[src/rtl/clock_pkg.sv]
// Shared definitions for the clock core display path.
//   - mode_e       : settings-mode codes driven by the mode controller
//   - IDX_*        : scan position of each display digit
//   - SEG_TABLE    : gfedcba patterns for BCD 0..9 (active-high segments)
//   - digit_onehot : scan index -> one-hot digit enable (bit3 = hour tens)
package clock_pkg;

  typedef enum logic [1:0] {
    MODE_NORMAL    = 2'b00,
    MODE_SET_ENTRY = 2'b01,
    MODE_SET_MIN   = 2'b10,
    MODE_SET_HOUR  = 2'b11
  } mode_e;

  localparam logic [1:0] IDX_HOUR_TENS  = 2'd0;
  localparam logic [1:0] IDX_HOUR_UNITS = 2'd1;
  localparam logic [1:0] IDX_MIN_TENS   = 2'd2;
  localparam logic [1:0] IDX_MIN_UNITS  = 2'd3;

  // Entry N holds the pattern for BCD digit N.
  localparam logic [0:9][6:0] SEG_TABLE = {
    7'h3F, 7'h06, 7'h5B, 7'h4F, 7'h66,
    7'h6D, 7'h7D, 7'h07, 7'h7F, 7'h6F
  };

  function automatic logic [3:0] digit_onehot(input logic [1:0] idx);
    return 4'b1000 >> idx;
  endfunction

endpackage

[src/rtl/display_scan_mux_if.sv]
// Bus between the clock core and the display scan multiplexer.
//   i_Hour_Tens/i_Hour_Units/i_Min_Tens/i_Min_Units : BCD time digits (HH:MM)
//   i_Mode        : settings-mode code (see clock_pkg::mode_e)
//   i_Edit_Pulse  : one-cycle pulse per accepted Up press
//   o_Segments    : bit7 = dot, bits6:0 = gfedcba, active-high
//   o_Digits      : one-hot digit enable, bit3 = hour tens .. bit0 = minute units
// master : the clock core side (drives time/mode, observes pins)
// slave  : the scan multiplexer
interface display_scan_mux_if;
  logic [3:0] i_Hour_Tens;
  logic [3:0] i_Hour_Units;
  logic [3:0] i_Min_Tens;
  logic [3:0] i_Min_Units;
  logic [1:0] i_Mode;
  logic       i_Edit_Pulse;
  logic [7:0] o_Segments;
  logic [3:0] o_Digits;

  modport master (
    output i_Hour_Tens, i_Hour_Units, i_Min_Tens, i_Min_Units, i_Mode, i_Edit_Pulse,
    input  o_Segments, o_Digits
  );

  modport slave (
    input  i_Hour_Tens, i_Hour_Units, i_Min_Tens, i_Min_Units, i_Mode, i_Edit_Pulse,
    output o_Segments, o_Digits
  );
endinterface

[src/rtl/seg7_encoder.sv]
// Combinational BCD to 7-segment encoder.
//   i_Bcd     : 4-bit digit value
//   o_Pattern : gfedcba pattern, active-high; codes A..F give all segments off
module seg7_encoder
  import clock_pkg::*;
(
  input  logic [3:0] i_Bcd,
  output logic [6:0] o_Pattern
);

  always_comb begin
    o_Pattern = 7'd0;
    if (i_Bcd <= 4'd9) o_Pattern = SEG_TABLE[i_Bcd];
  end

endmodule

[src/rtl/display_scan_mux.sv]
// Display scan multiplexer: time-multiplexes the four HH:MM digits onto one
// shared 7-segment bus and blinks the field currently being edited.
//   i_Clock : system clock
//   i_Reset : synchronous, active-high reset
//   bus     : display_scan_mux_if.slave (time digits, mode, edit pulse in;
//             o_Segments / o_Digits out, both registered)
// Parameters:
//   SCAN_DIV  : cycles each digit stays enabled (>= 2)
//   BLINK_DIV : cycles per blink half-period (>= 2)
// Optional build macro LEADING_ZERO_BLANK_EN: in normal mode a zero hour-tens
// digit is shown dark (digit enable still scans).
module display_scan_mux
  import clock_pkg::*;
#(
  parameter int SCAN_DIV  = 32,
  parameter int BLINK_DIV = 16384
) (
  input  logic              i_Clock,
  input  logic              i_Reset,
  display_scan_mux_if.slave bus
);

  localparam int SCAN_W  = $clog2(SCAN_DIV);
  localparam int BLINK_W = $clog2(BLINK_DIV);

  logic [SCAN_W-1:0]  scan_cnt_q,  scan_cnt_d;
  logic [1:0]         idx_q,       idx_d;
  logic [BLINK_W-1:0] blink_cnt_q, blink_cnt_d;
  logic               blink_on_q,  blink_on_d;
  logic [1:0]         mode_prev_q, mode_prev_d;
  logic [7:0]         seg_q,       seg_d;
  logic [3:0]         dig_q,       dig_d;

  logic [3:0] digit_sel;
  logic [6:0] pattern;
  logic       in_blank_set;
  logic       lz_blank;
  logic       blink_restart;

  seg7_encoder u_enc (
    .i_Bcd     (digit_sel),
    .o_Pattern (pattern)
  );

  always_comb begin
    // Scan position
    scan_cnt_d = scan_cnt_q + 1'b1;
    idx_d      = idx_q;
    if (scan_cnt_q == SCAN_W'(SCAN_DIV - 1)) begin
      scan_cnt_d = '0;
      idx_d      = idx_q + 2'd1;
    end

    // Any edit or mode change restarts the blink in the visible phase so the
    // user immediately sees the field they just touched.
    blink_restart = bus.i_Edit_Pulse || (bus.i_Mode != mode_prev_q);
    blink_cnt_d   = blink_cnt_q + 1'b1;
    blink_on_d    = blink_on_q;
    if (blink_restart) begin
      blink_cnt_d = '0;
      blink_on_d  = 1'b1;
    end else if (blink_cnt_q == BLINK_W'(BLINK_DIV - 1)) begin
      blink_cnt_d = '0;
      blink_on_d  = ~blink_on_q;
    end
    mode_prev_d = bus.i_Mode;

    // Digit selection
    case (idx_q)
      IDX_HOUR_TENS:  digit_sel = bus.i_Hour_Tens;
      IDX_HOUR_UNITS: digit_sel = bus.i_Hour_Units;
      IDX_MIN_TENS:   digit_sel = bus.i_Min_Tens;
      default:        digit_sel = bus.i_Min_Units;
    endcase

    case (bus.i_Mode)
      MODE_NORMAL:    in_blank_set = 1'b0;
      MODE_SET_ENTRY: in_blank_set = 1'b1;
      MODE_SET_MIN:   in_blank_set = (idx_q == IDX_MIN_TENS) || (idx_q == IDX_MIN_UNITS);
      default:        in_blank_set = (idx_q == IDX_HOUR_TENS) || (idx_q == IDX_HOUR_UNITS);
    endcase

`ifdef LEADING_ZERO_BLANK_EN
    lz_blank = (bus.i_Mode == MODE_NORMAL) && (idx_q == IDX_HOUR_TENS) &&
               (bus.i_Hour_Tens == 4'd0);
`else
    lz_blank = 1'b0;
`endif

    // The dot separates HH from MM and stays lit even while blanked.
    seg_d = {idx_q == IDX_HOUR_UNITS,
             ((!blink_on_q && in_blank_set) || lz_blank) ? 7'd0 : pattern};
    dig_d = digit_onehot(idx_q);
  end

  always_ff @(posedge i_Clock) begin
    if (i_Reset) begin
      scan_cnt_q  <= '0;
      idx_q       <= 2'd0;
      blink_cnt_q <= '0;
      blink_on_q  <= 1'b1;
      mode_prev_q <= 2'd0;
      seg_q       <= 8'h00;
      dig_q       <= 4'b0000;
    end else begin
      scan_cnt_q  <= scan_cnt_d;
      idx_q       <= idx_d;
      blink_cnt_q <= blink_cnt_d;
      blink_on_q  <= blink_on_d;
      mode_prev_q <= mode_prev_d;
      seg_q       <= seg_d;
      dig_q       <= dig_d;
    end
  end

  assign bus.o_Segments = seg_q;
  assign bus.o_Digits   = dig_q;

endmodule

[src/flat_wrapper.sv]
// flat-port wrapper written by rule: the top's interface ports become plain ports
module display_scan_mux_flat import clock_pkg::*;
#(
  parameter int SCAN_DIV  = 32,
  parameter int BLINK_DIV = 16384
)
  (i_Clock, i_Reset, bus_i_Hour_Tens, bus_i_Hour_Units, bus_i_Min_Tens, bus_i_Min_Units, bus_i_Mode, bus_i_Edit_Pulse, bus_o_Segments, bus_o_Digits);
  display_scan_mux_if bus_i ();
  input  logic i_Clock;
  input  logic i_Reset;
  input wire logic [$bits(bus_i.i_Hour_Tens)-1:0] bus_i_Hour_Tens;
  input wire logic [$bits(bus_i.i_Hour_Units)-1:0] bus_i_Hour_Units;
  input wire logic [$bits(bus_i.i_Min_Tens)-1:0] bus_i_Min_Tens;
  input wire logic [$bits(bus_i.i_Min_Units)-1:0] bus_i_Min_Units;
  input wire logic [$bits(bus_i.i_Mode)-1:0] bus_i_Mode;
  input wire logic [$bits(bus_i.i_Edit_Pulse)-1:0] bus_i_Edit_Pulse;
  output wire logic [$bits(bus_i.o_Segments)-1:0] bus_o_Segments;
  output wire logic [$bits(bus_i.o_Digits)-1:0] bus_o_Digits;
  assign bus_i.i_Hour_Tens = bus_i_Hour_Tens;
  assign bus_i.i_Hour_Units = bus_i_Hour_Units;
  assign bus_i.i_Min_Tens = bus_i_Min_Tens;
  assign bus_i.i_Min_Units = bus_i_Min_Units;
  assign bus_i.i_Mode = bus_i_Mode;
  assign bus_i.i_Edit_Pulse = bus_i_Edit_Pulse;
  assign bus_o_Segments = bus_i.o_Segments;
  assign bus_o_Digits = bus_i.o_Digits;
  display_scan_mux #(.SCAN_DIV(SCAN_DIV), .BLINK_DIV(BLINK_DIV)) u_core (.i_Clock(i_Clock), .i_Reset(i_Reset), .bus(bus_i));
endmodule
[config.mk]
export PLATFORM = ihp-sg13g2
export DESIGN_NAME = display_scan_mux_flat
export DESIGN_NICKNAME = d
export VERILOG_FILES = /design/src/rtl/clock_pkg.sv /design/src/rtl/display_scan_mux_if.sv /design/src/rtl/seg7_encoder.sv /design/src/rtl/display_scan_mux.sv /design/src/flat_wrapper.sv
export SDC_FILE = /design/constraint.sdc
export NUM_CORES = 1
export LEC_CHECK = 0
export ABC_AREA = 1
export BUFFER_PORTS_ARGS = -buffer_cell sg13g2_buf_2
export CAP_MARGIN = 0
export CORE_ASPECT_RATIO = 1.4
export CORE_MARGIN = 20
export CORE_UTILIZATION = 45
export DETAILED_ROUTE_END_ITERATION = 8
export GPL_TIMING_DRIVEN = 1
export PLACE_DENSITY_LB_ADDON = 0.3
export SYNTH_ARGS = -nofsm -noshare
export SYNTH_HDL_FRONTEND = slang
export SYNTH_HIERARCHICAL = 1
export SYNTH_SLANG_ARGS = --single-unit
export TNS_END_PERCENT = 5
[constraint.sdc]
create_clock -name i_Clock -period 3.52 [get_ports i_Clock]
set_input_delay 0.352 -clock i_Clock [delete_from_list [all_inputs] [get_ports i_Clock]]
set_output_delay 0.352 -clock i_Clock [all_outputs]
set_load 0.1 [all_outputs]
Yosys cells after proc, flatten, opt, wreduce, memory -nomap -nowiden
Memories as Yosys holds them, arrays and structs flattened. A register that Yosys moved wholly into a read port is not among the register bits.
Cells that the tools add are included.
{"block": "word_totals", "register_bits": 29, "inputBits": 21, "out_inout_bits": 12, "rom_bits": 112, "word_cells": 37, "n_memories": 1}
{"block": "op_classes", "shifts": 1, "n_bitwise": 3, "magnitude_cmp": 1, "n_eq_ne": 8, "muxes": 2, "add_sub_neg": 3, "n_reduce_logical": 11}
{"name": "(name not given)", "words": 16, "word_bits": 7, "rd": 1, "rd_clocked_by_memory_dff": 1, "write_ports": 0, "line": "seg7_encoder.sv:13", "rtl": "if (i_Bcd <= 4'd9) o_Pattern = SEG_TABLE[i_Bcd];"}
{"cell": "adder 14 x 1 -> 14 bit, second input constant", "count": 1}
{"cell": "equality test 14 bit, second input constant", "count": 1}
{"cell": "one-hot mux 4 bit (3 select lines)", "count": 1}
{"cell": "equality test 2 bit, second input constant", "count": 3}
{"cell": "OR reduction 3 bit", "count": 2}
{"cell": "adder 5 x 1 -> 5 bit, second input constant", "count": 1}
{"cell": "equality test 5 bit, second input constant", "count": 1}
{"cell": "inverter 4 -> 5 bit", "count": 1}
{"cell": "equality test 2 x 1 -> 1 bit, second input constant", "count": 2}
{"cell": "less-or-equal comparator 4 bit, second input constant", "count": 1}
{"cell": "zero test 2 bit", "count": 2}
{"cell": "OR reduction 2 bit", "count": 2}
{"cell": ">> shifter 4 x 2 -> 4 bit, first input constant", "count": 1}
{"cell": "logical OR 1 bit", "count": 3}
{"cell": "one-hot mux 1 bit (3 select lines)", "count": 1}
{"cell": "adder 2 x 1 -> 2 bit, second input constant", "count": 1}
{"cell": "!= test 2 bit", "count": 1}
{"cell": "inverter 1 bit", "count": 2}
{"cell": "logical AND 1 bit", "count": 1}
{"cell": "zero test 1 bit", "count": 1}

Logic depth before layout (Yosys ltp)
Gate-level depths: netlist of run 1.
{"block": "logic_depth", "depth_word": 5, "ltp_mapped": 10, "mapped_depth_nobuf": 10}

Modules after synthesis
The synthesis of run 1 kept the hierarchy.
{"module": "display_scan_mux", "area_per_inst_um2": 2850.2, "cells_per_inst": 160, "n_inst": 1, "seq_area_each_um2": 1763.6}
{"module": "seg7_encoder", "area_per_inst_um2": 208.7, "cells_per_inst": 24, "n_inst": 1, "seq_area_each_um2": 0.0}

Least setup slack after synthesis of run 1
No wires, ideal clock.
{"block": "synth_path", "kind": "flip-flop to flip-flop", "from": "register u_core.blink_cnt_q[0]", "to": "register u_core.blink_cnt_q[7]", "setup_time_ns": 0.121, "arrival_time_ns": 1.267, "synth_period_minus_slack_ns": 1.387, "path_slack_ns": 2.133, "n_path_buf": 1, "required_ns": 3.399, "stages_incl_launch_ff": 11, "cell_sequence": "dfrbpq_1 > nand2_2 > nor3_2 > nand4_1 > nor3_2 > nand3_1 > nor3_2 > nand2_2 > nand2_2 > buf_8 > nor2_1"}
{"block": "synth_between", "elab_chain_len": 2, "word_cells_on_any_way": 3, "cone_classes": "1 x add/sub; 1 x eq/ne; 1 x reduce/logical"}
{"item": "from (decl)", "line": "display_scan_mux.sv:28", "rtl": "logic [BLINK_W-1:0] blink_cnt_q, blink_cnt_d;"}
{"item": "from (signal assigned)", "line": "display_scan_mux.sv:108", "rtl": "blink_cnt_q <= blink_cnt_d;"}
{"item": "branches (longest 2 deep; another with adder 14 x 1 -> 14 bit)"}
Parallel ways; which one is timed is not known.
A chain may end at the register's enable or synchronous reset.

Worst setup path after layout of run 1
{"block": "layout_path", "from": "register u_core.blink_cnt_q[0]", "to": "register u_core.blink_cnt_q[1]"}
Same word-level chain as after synthesis.

==> results of run 1 <==
[path summary, 6_finish.rpt]
path,start,end,slack [ns],cells after the start
worst min register to register,u_core/scan_cnt_q[0],u_core/scan_cnt_q[0],0.28,1
worst max register to register,u_core/blink_cnt_q[0],u_core/blink_cnt_q[1],1.79,10
worst max-delay path,u_core/blink_cnt_q[0],u_core/blink_cnt_q[1],1.79,10
worst min-delay path,u_core/scan_cnt_q[0],u_core/scan_cnt_q[0],0.28,1
[cells by family after synthesis]
| kind of cell | after synthesis | share of synthesized area, % |
|---|---|---|
| simple gates | 89 | 24.9 |
| xor+xnor | 10 | 4.75 |
| compound gates | 22 | 6.87 |
| other cells | 1 | 0.237 |
| buf+inv | 26 | 5.58 |
| flops | 36 | 57.7 |
[critical path: stages, from the launching register on]
cell      delay, ns
dfrbpq_1       0.21
nand2_2        0.08
nor3_2         0.16
nand4_1        0.25
nor3_2         0.18
nand3_1        0.19
nor3_2         0.17
nand2_2        0.09
nand2_2        0.06
buf_1          0.17
nor2_1         0.06
[cells in the mapped netlist, types with 2 or more instances]
| library cell | count | share of area [%] |
|---|---|---|
| dfrbpq_1 | 36 | 58 |
| nor2_1 | 31 | 7.4 |
| inv_1 | 21 | 3.7 |
| nand2_1 | 17 | 4.0 |
| nor2b_1 | 9 | 2.7 |
| nor3_1 | 9 | 2.7 |
| o21ai_1 | 9 | 2.7 |
| a21oi_1 | 7 | 2.1 |
| nand2_2 | 7 | 2.5 |
| xnor2_1 | 7 | 3.3 |
| a22oi_1 | 6 | 2.1 |
| nand3_1 | 6 | 1.8 |
| nor3_2 | 3 | 1.6 |
| xor2_1 | 3 | 1.4 |
| inv_2 | 2 | 0.47 |
| nand2b_1 | 2 | 0.59 |
| nor2_2 | 2 | 0.71 |
[metal layers]
layer   GRT usage [%]  part of all wire [%]  vias to the layer above
Metal1              -                     -                      737
Metal3           6.85                    41                       11
Metal5              0                     0                        -
Metal2           11.8                    57                      535
Metal4          0.157                   1.2                        0
[sequential cells by signal, indices dropped and copies added, names as in the netlist]
signal,flops
u_core/blink_cnt_q,14
u_core/blink_on_q,1
u_core/bus.o_Digits,4
u_core/bus.o_Segments,8
u_core/idx_q,2
u_core/mode_prev_q,2
u_core/scan_cnt_q,5
[layout make-up]
class	instances	area [um^2]	share of cell area, %
Sequential cell	36	1760	47.2
Inverter	24	140	3.74
Clock inverter	4	21.8	0.582
Timing Repair Buffer	34	305	8.15
Tie cell	36	261	6.99
Multi-Input combinational cell	121	1120	29.9
Clock buffer	9	131	3.49
[through the flow]
| step | power, mW | utilization, % | setup WS [ns] |
|---|---|---|---|
| 6_report | 0.811 | 57.3 | 1.79 |
| 5_1_grt | 0.835 | 57.3 | 1.59 |
| 4_1_cts | 0.817 | 57.3 | 1.76 |
| 3_5_place_dp | 0.630 | 54.9 | 1.79 |
| 3_3_place_gp | 0.629 | 54.9 | 1.90 |
| 2_1_floorplan | 0.613 | - | 2.13 |
[power by group]
group,switching (mW),total [mW],internal [mW]
clock network,0.0906,0.188,0.0969
logic,0.0420,0.0602,0.0182
registers,0.00233,0.564,0.561
total,0.135,0.811,0.676
==> impl_metrics.tcl, run 1 <==
set metrics [dict create \
    setup_tns_ns 0 \
    yosysWarnings 5 \
    drtIter0Drc 67 \
    wl_um 4710 \
    worstSetupEndpointType "register" \
    drt.antenna.violating_nets 0 \
    die_h_um 138 \
    nWellTaps 0 \
    period_needed_ns 1.73 \
    synth_cells 184 \
    via_per_inst 4.86 \
    crit_path_max_fanout 8 \
    fin_nets 283 \
    max_freq_mhz 577 \
    ys_seq_area_share_pct 57.7 \
    cts.sinks 36 \
    cts_setup_buffers 0 \
    globalplace.congestion 0.545 \
    ios 33 \
    htreeDepth 3 \
    setup_viol 0 \
    ys_types 24 \
    place_hpwl_um 3790 \
    metal4_length_um 58 \
    antennaDiodeCount 0 \
    power_density_mw_per_mm2 217 \
    finalHoldViolations 0 \
    clock_path_buffers 2 \
    avgRoutedWirePerCell_um 17.8 \
    grt_pass1_wl_um 7380 \
    grt_usage_pct 4.54 \
    portBuffers 32 \
    grt_pass1_vias 1300 \
    drt_pass1_iterations 4 \
    numCtsBuffers 9 \
    core_mm2 0.00653 \
    final_cell_mix "dfrbpq_1, tiehi, buf_2" \
    initial_core_util_pct 46.8 \
    relSlewSlack_pct 87.1 \
    route.metal3.wl_um 1950 \
    worst_slew_pin_slew_ns 0.323 \
    status "complete, no violations" \
    ir_drop_mv 1.48 \
    fill_cells 381 \
    cts_tree "done" \
    ctsRootBufferMaster "buf_4" \
    die-area_mm2 0.0151 \
    cp-start-kind "register" \
    cp_data_required_time_ns 3.62 \
    place_area_mm2 0.00359 \
    dr_total_vias 1283 \
    instances_no_fill 264 \
    rows 25 \
    synth_seq_cells 36 \
    antenna_found_initial 0 \
    grt_max_degree 9 \
    finClkSkew_ns 0.00405 \
    syn_area_per_cell_um2 16.6 \
    path_class "register to register" \
    ys.flop_type "dfrbpq_1" \
    clk_latency_ns 0.22 \
    gr-total-overflow 0 \
    synthToLayoutAreaGrowth_pct 22.2 \
    drc 0 \
    cp.arrival_ns 1.83 \
    place_inst 251 \
    fp.dieW_um 110 \
    hold_buffers 0 \
    stdcell_area_mm2 0.00374 \
    metal2_length_um 2700 \
    maxCapViolations 0 \
    rsz0062_at_grt "false" \
    final-max-slew-violation-count 0 \
    cts.clk_slew.worst_paths_ns 0.04 \
    cts_resized 0 \
    synth_area_mm2 0.00306 \
    drive_gt1_share_pct 21.2 \
    fin_crit_sh_pct 49.2 \
    min_path_type "register to register" \
    timing.hold.ws_ns 0.276 \
    leakage_nw 186 \
    drv_fanout 0 \
]
(Power assumes the default switching activity.)
==> inputs of run 2 (changes only) <==
ABC_AREA = 0   (was 1)
clock period = 1.66 ns   (was 3.52 ns; I/O delays follow)
==> run 2 against run 1 <==
Clock power increased by 110%. Count of clock-buffer cells in the layout unchanged. Sequential share of layout area decreased by 0.65 points. Cell count decreased by 8.3%. Highest routed layer unchanged.
==> impl_metrics.tcl, run 2 <==
set metrics [dict create \
    status "complete, no violations" \
    layout_setup_ws_ns 0.472 \
    avgRoutedWirePerCell_um 18.9 \
    place_hpwl_um 3580 \
    ys_types 27 \
    grt_pass1_wl_um 7450 \
    rows 25 \
    setup_tns_ns 0 \
    finalHoldViolations 0 \
    antenna_found_initial 0 \
    cp_data_required_time_ns 1.77 \
    fin_crit_sh_pct 71.6 \
    path_class "register to register" \
    clock_path_buffers 2 \
    register_area_mm2 0.00176 \
    cts_tree "done" \
    setup_viol 0 \
    final_cell_mix "dfrbpq_1, tiehi, buf_2" \
    netlist.area_leader.share_pct 55.9 \
    dr_total_vias 1184 \
    die-area_mm2 0.0154 \
    place_ws_ns 0.494 \
    ios 33 \
    grt_pass1_vias 1250 \
    metal2_length_um 3010 \
    synth_xor_area_share_pct 11.0 \
    min_path_type "input port to register" \
    cts.clk_slew.worst_paths_ns 0.04 \
    top_register "u_core/blink_cnt_q" \
    via_per_inst 4.89 \
    worstSetupEndpointType "register" \
    syn_area_per_cell_um2 19.4 \
    grt_usage_pct 4.59 \
    fill_cells 398 \
    final-max-slew-violation-count 0 \
    gr-total-overflow 0 \
    ir_drop_mv 3.09 \
    numCtsBuffers 9 \
    leakage_nw 189 \
    cts_resized 0 \
    synthToLayoutAreaGrowth_pct 20.1 \
    ys_seq_area_share_pct 55.9 \
    critPathSlowestCell "mux4_1" \
    drc 0 \
    fin_nets 261 \
    period_needed_ns 1.19 \
    drt.antenna.violating_nets 0 \
    antennaDiodeCount 0 \
    yosys.area_share.simple_pct 20.9 \
    globalplace.congestion 0.463 \
    synth_seq_cells 36 \
    hold_buffers 0 \
    route.metal3.wl_um 1510 \
    clk_latency_ns 0.22 \
    synth-compound-area-share_pct 2.41 \
    cp-start-kind "register" \
    largest_reg_flops 14 \
    cts.sinks 36 \
    wl_um 4570 \
    grt_max_degree 9 \
    max_freq_mhz 842 \
    cts_setup_buffers 0 \
    drv_fanout 0 \
    synth_most_common_cell "dfrbpq_1" \
    synth_area_mm2 0.00316 \
    max_stage_delay_ns 0.36 \
    metal4_length_um 45 \
    drt_pass1_iterations 4 \
    crit_path_max_fanout 8 \
    synth_commonest_cells "dfrbpq_1, nor2_1, xnor2_1, nand2_1, xor2_1" \
    htreeDepth 3 \
    core_mm2 0.00667 \
    ys.flop_type "dfrbpq_1" \
    multi_input_area_mm2 0.00124 \
    nWellTaps 0 \
    rsz0062_at_grt "false" \
    synth_comb_area_leader "simple AND/OR/NAND/NOR gates" \
    cp.arrival_ns 1.30 \
    drive_gt1_share_pct 18.2 \
    yosys.area.top_type "dfrbpq_1" \
    maxCapViolations 0 \
    fp.dieW_um 111 \
    synth_cells 163 \
    finClkSkew_ns 0.00168 \
    path_cells "mux4_1, nor2b_2, a22oi_1, nor2b_1, and2_1" \
    worst_slew_pin_slew_ns 0.259 \
    ctsRootBufferMaster "buf_4" \
    synth.area.top_cells "dfrbpq_1, xnor2_1, nor2_1" \
    initial_core_util_pct 47.3 \
    power_density_mw_per_mm2 454 \
    yosysWarnings 5 \
    power_mw 1.72 \
    die_h_um 139 \
    portBuffers 32 \
    muxShareOfSynthArea_pct 4.83 \
    relSlewSlack_pct 89.7 \
    drtIter0Drc 53 \
]
## run 2: through the flow
stage          cell area (um^2)  instances  hold WS, ns  utilization (%)
2_1_floorplan              3410        198        0.221                -
3_3_place_gp               3640        229        0.310             54.6
3_5_place_dp               3640        229        0.311             54.6
4_1_cts                    3790        242        0.109             56.9
5_1_grt                    3790        242       0.0960             56.9
6_report                   3790        242        0.120             56.9
## run 2: area by class of cell
class | instances | area share [%]
sequential | 36 | 46.5
multi-input combinational | 111 | 32.6
timing repair buffer | 38 | 8.80
tie | 36 | 6.89
clock buffer | 9 | 3.44
inverter | 8 | 1.15
clock inverter | 4 | 0.574
## run 2: report_power, final
part / internal, mW / switching [mW]
clock: 0.205 / 0.195
combinational: 0.0418 / 0.0824
sequential: 1.19 / 0.00698
total: 1.44 / 0.285
## run 2: critical path, delay by kind of cell (launching register included)
family	cells	cell delay [ns]
muxes	1	0.36
and+or+nand+nor	3	0.32
DFF	1	0.29
AOI/OAI and AO/OA	1	0.10
## run 2: cell families after synthesis
group | count (synthesis)
other | 1
XOR/XNOR | 24
buffers and inverters | 15
multiplexers | 4
flip-flops | 36
AO/OA/AOI/OAI | 8
AND/OR/NAND/NOR | 75
## run 2: worst paths after layout
check,startpoint,end,slack (ns),depth (start not counted)
worst max-delay path,u_core/idx_q[1],u_core/bus.o_Segments[3],0.47,5
worst min-delay path,bus_i_Mode[1],u_core/mode_prev_q[1],0.12,2
worst max register to register,u_core/idx_q[1],u_core/bus.o_Segments[3],0.47,5
worst min register to register,u_core/blink_cnt_q[13],u_core/blink_cnt_q[13],0.32,2
## run 2: per-layer routing
layer / global-route usage (%) / part of all wire, % / vias to the layer above
Metal5: 0 / 0 / -
Metal4: 0 / 0.99 / 0
Metal3: 6.11 / 33 / 13
Metal2: 13.2 / 66 / 481
Metal1: - / - / 690
==> inputs of run 3 (changes only) <==
clock period = 1.21 ns   (was 1.66 ns; I/O delays follow)
==> run 3 against run 2 <==
Combinational power is 43% higher. Clock power is 36% higher. Register-to-register slack worse by 0.40 ns. Count of clock-buffer cells in the layout stayed put. Sequential share of layout area is 0.72 points lower. Die area stayed put. Non-clock buffer count is 8 higher. Sequential power is 37% higher. Global-route usage is 0.080 points lower. Final area is 1.7% higher. Critical path depth is 1 higher. Clock skew is 0.0041 ns higher. Largest cell class unchanged. Largest power group unchanged. Highest routed layer is now Metal5.
==> impl_metrics.tcl, run 3 (same netlist as run 2, synthesis figures left out) <==
set metrics [dict create \
    status "complete, no violations" \
    final_cell_mix "tiehi, dfrbpq_1, buf_2" \
    antenna_found_initial 0 \
    gr-total-overflow 0 \
    clk_latency_ns 0.22 \
    finalHoldViolations 0 \
    drt.antenna.violating_nets 0 \
    clock_path_buffers 2 \
    max_stage_delay_ns 0.26 \
    grt_pass1_wl_um 7510 \
    fp.dieW_um 111 \
    power_density_mw_per_mm2 614 \
    grt_pass1_vias 1250 \
    finClkSkew_ns 0.00579 \
    crit_path_max_fanout 7 \
    drive_gt1_share_pct 18.8 \
    dr_total_vias 1192 \
    drv_fanout 0 \
    setup_viol 0 \
    period_needed_ns 1.14 \
    ios 33 \
    final-max-slew-violation-count 0 \
    cts_setup_buffers 0 \
    fill_cells 386 \
    min_path_type "input port to register" \
    worst_slew_pin_slew_ns 0.248 \
    grt_max_degree 9 \
    synthToLayoutAreaGrowth_pct 22.1 \
    leakage_nw 188 \
    path_cells "buf_2, mux4_1, nor2b_2, a22oi_1, nor2b_1, and2_1" \
    via_per_inst 4.77 \
    fin_nets 269 \
    die-area_mm2 0.0154 \
    antennaDiodeCount 0 \
    ctsRootBufferMaster "buf_4" \
    fin_crit_sh_pct 94.4 \
    layout_commonest_cell "tiehi" \
    path_class "register to register" \
    wl_um 4700 \
    max_freq_mhz 876 \
    largest_reg_flops 14 \
    cp_num_buf_inv 1 \
    power_mw 2.37 \
    portBuffers 32 \
    cts.sinks 36 \
    globalplace.congestion 0.464 \
    place_ws_ns 0.0758 \
    numCtsBuffers 9 \
    place_hpwl_um 3660 \
    drtIter0Drc 65 \
    die_h_um 139 \
    htreeDepth 3 \
    cp_data_required_time_ns 1.31 \
    initial_core_util_pct 47.3 \
    critPathTopFamily "simple AND/OR/NAND/NOR gates" \
    top_register "u_core/blink_cnt_q" \
    worstSetupEndpointType "register" \
    cp.arrival_ns 1.24 \
    cp-start-kind "register" \
    layout_setup_ws_ns 0.0680 \
    ir_drop_mv 3.81 \
    cts.clk_slew.worst_paths_ns 0.04 \
    grt_usage_pct 4.51 \
    drt_pass1_iterations 4 \
    cts_tree "done" \
    drc 0 \
    core_mm2 0.00667 \
    rows 25 \
    critPathSlowestCell "dfrbpq_1" \
    avgRoutedWirePerCell_um 18.8 \
    fin_util_pct 57.8 \
    relSlewSlack_pct 90.1 \
    nWellTaps 0 \
    maxCapViolations 0 \
]
==> run 3: cell count changes in the layout (fill, tap and decap cells not counted), sizes merged <==
cell / delta
buf: +8
==> run 3: power breakdown <==
part,total (mW),switching [mW],internal [mW]
clock network,0.547,0.265,0.282
registers,1.64,0.00923,1.63
logic,0.177,0.116,0.0604
total,2.37,0.391,1.98
==> run 3: layout make-up <==
type | count | area, um^2 | share of cell area [%]
clock buffer | 9 | 131 | 3.39
timing repair buffer | 46 | 396 | 10.3
inverter | 8 | 43.5 | 1.13
tie | 36 | 261 | 6.78
multi-input combinational | 111 | 1240 | 32.1
clock inverter | 4 | 21.8 | 0.565
sequential | 36 | 1770 | 45.8
==> run 3: what timing repair did <==
item,in CTS,in global routing
hold buffers,0,0
endpoints found under the setup margin,0,7
resized for setup,0,1
==> run 3: per-layer routing <==
layer	vias up	track usage (%)	part of all wire [%]	wire, um
Metal1	710	-	-	-
Metal2	463	13.5	67	3130
Metal3	17	5.57	32	1500
Metal4	2	0	1.3	60
Metal5	-	0	0.11	5
==> run 3: metrics by stage <==
step                hold WS, ns  cell area (um^2)   TNS, ns  cells
floorplan                 0.176              3410         0    198
global placement          0.296              3700         0    237
detailed placement        0.302              3700         0    237
CTS                      0.0649              3850         0    250
global route             0.0560              3860  -0.00192    250
finish                   0.0766              3860         0    250
==> run 3: worst paths after layout <==
path	startpoint	slack (ns)	cells past startpoint	to
max	u_core/idx_q[0]	0.07	6	u_core/bus.o_Segments[3]
min	bus_i_Mode[1]	0.08	2	u_core/mode_prev_q[1]
max reg2reg	u_core/idx_q[0]	0.07	6	u_core/bus.o_Segments[3]
min reg2reg	u_core/blink_cnt_q[13]	0.32	2	u_core/blink_cnt_q[13]
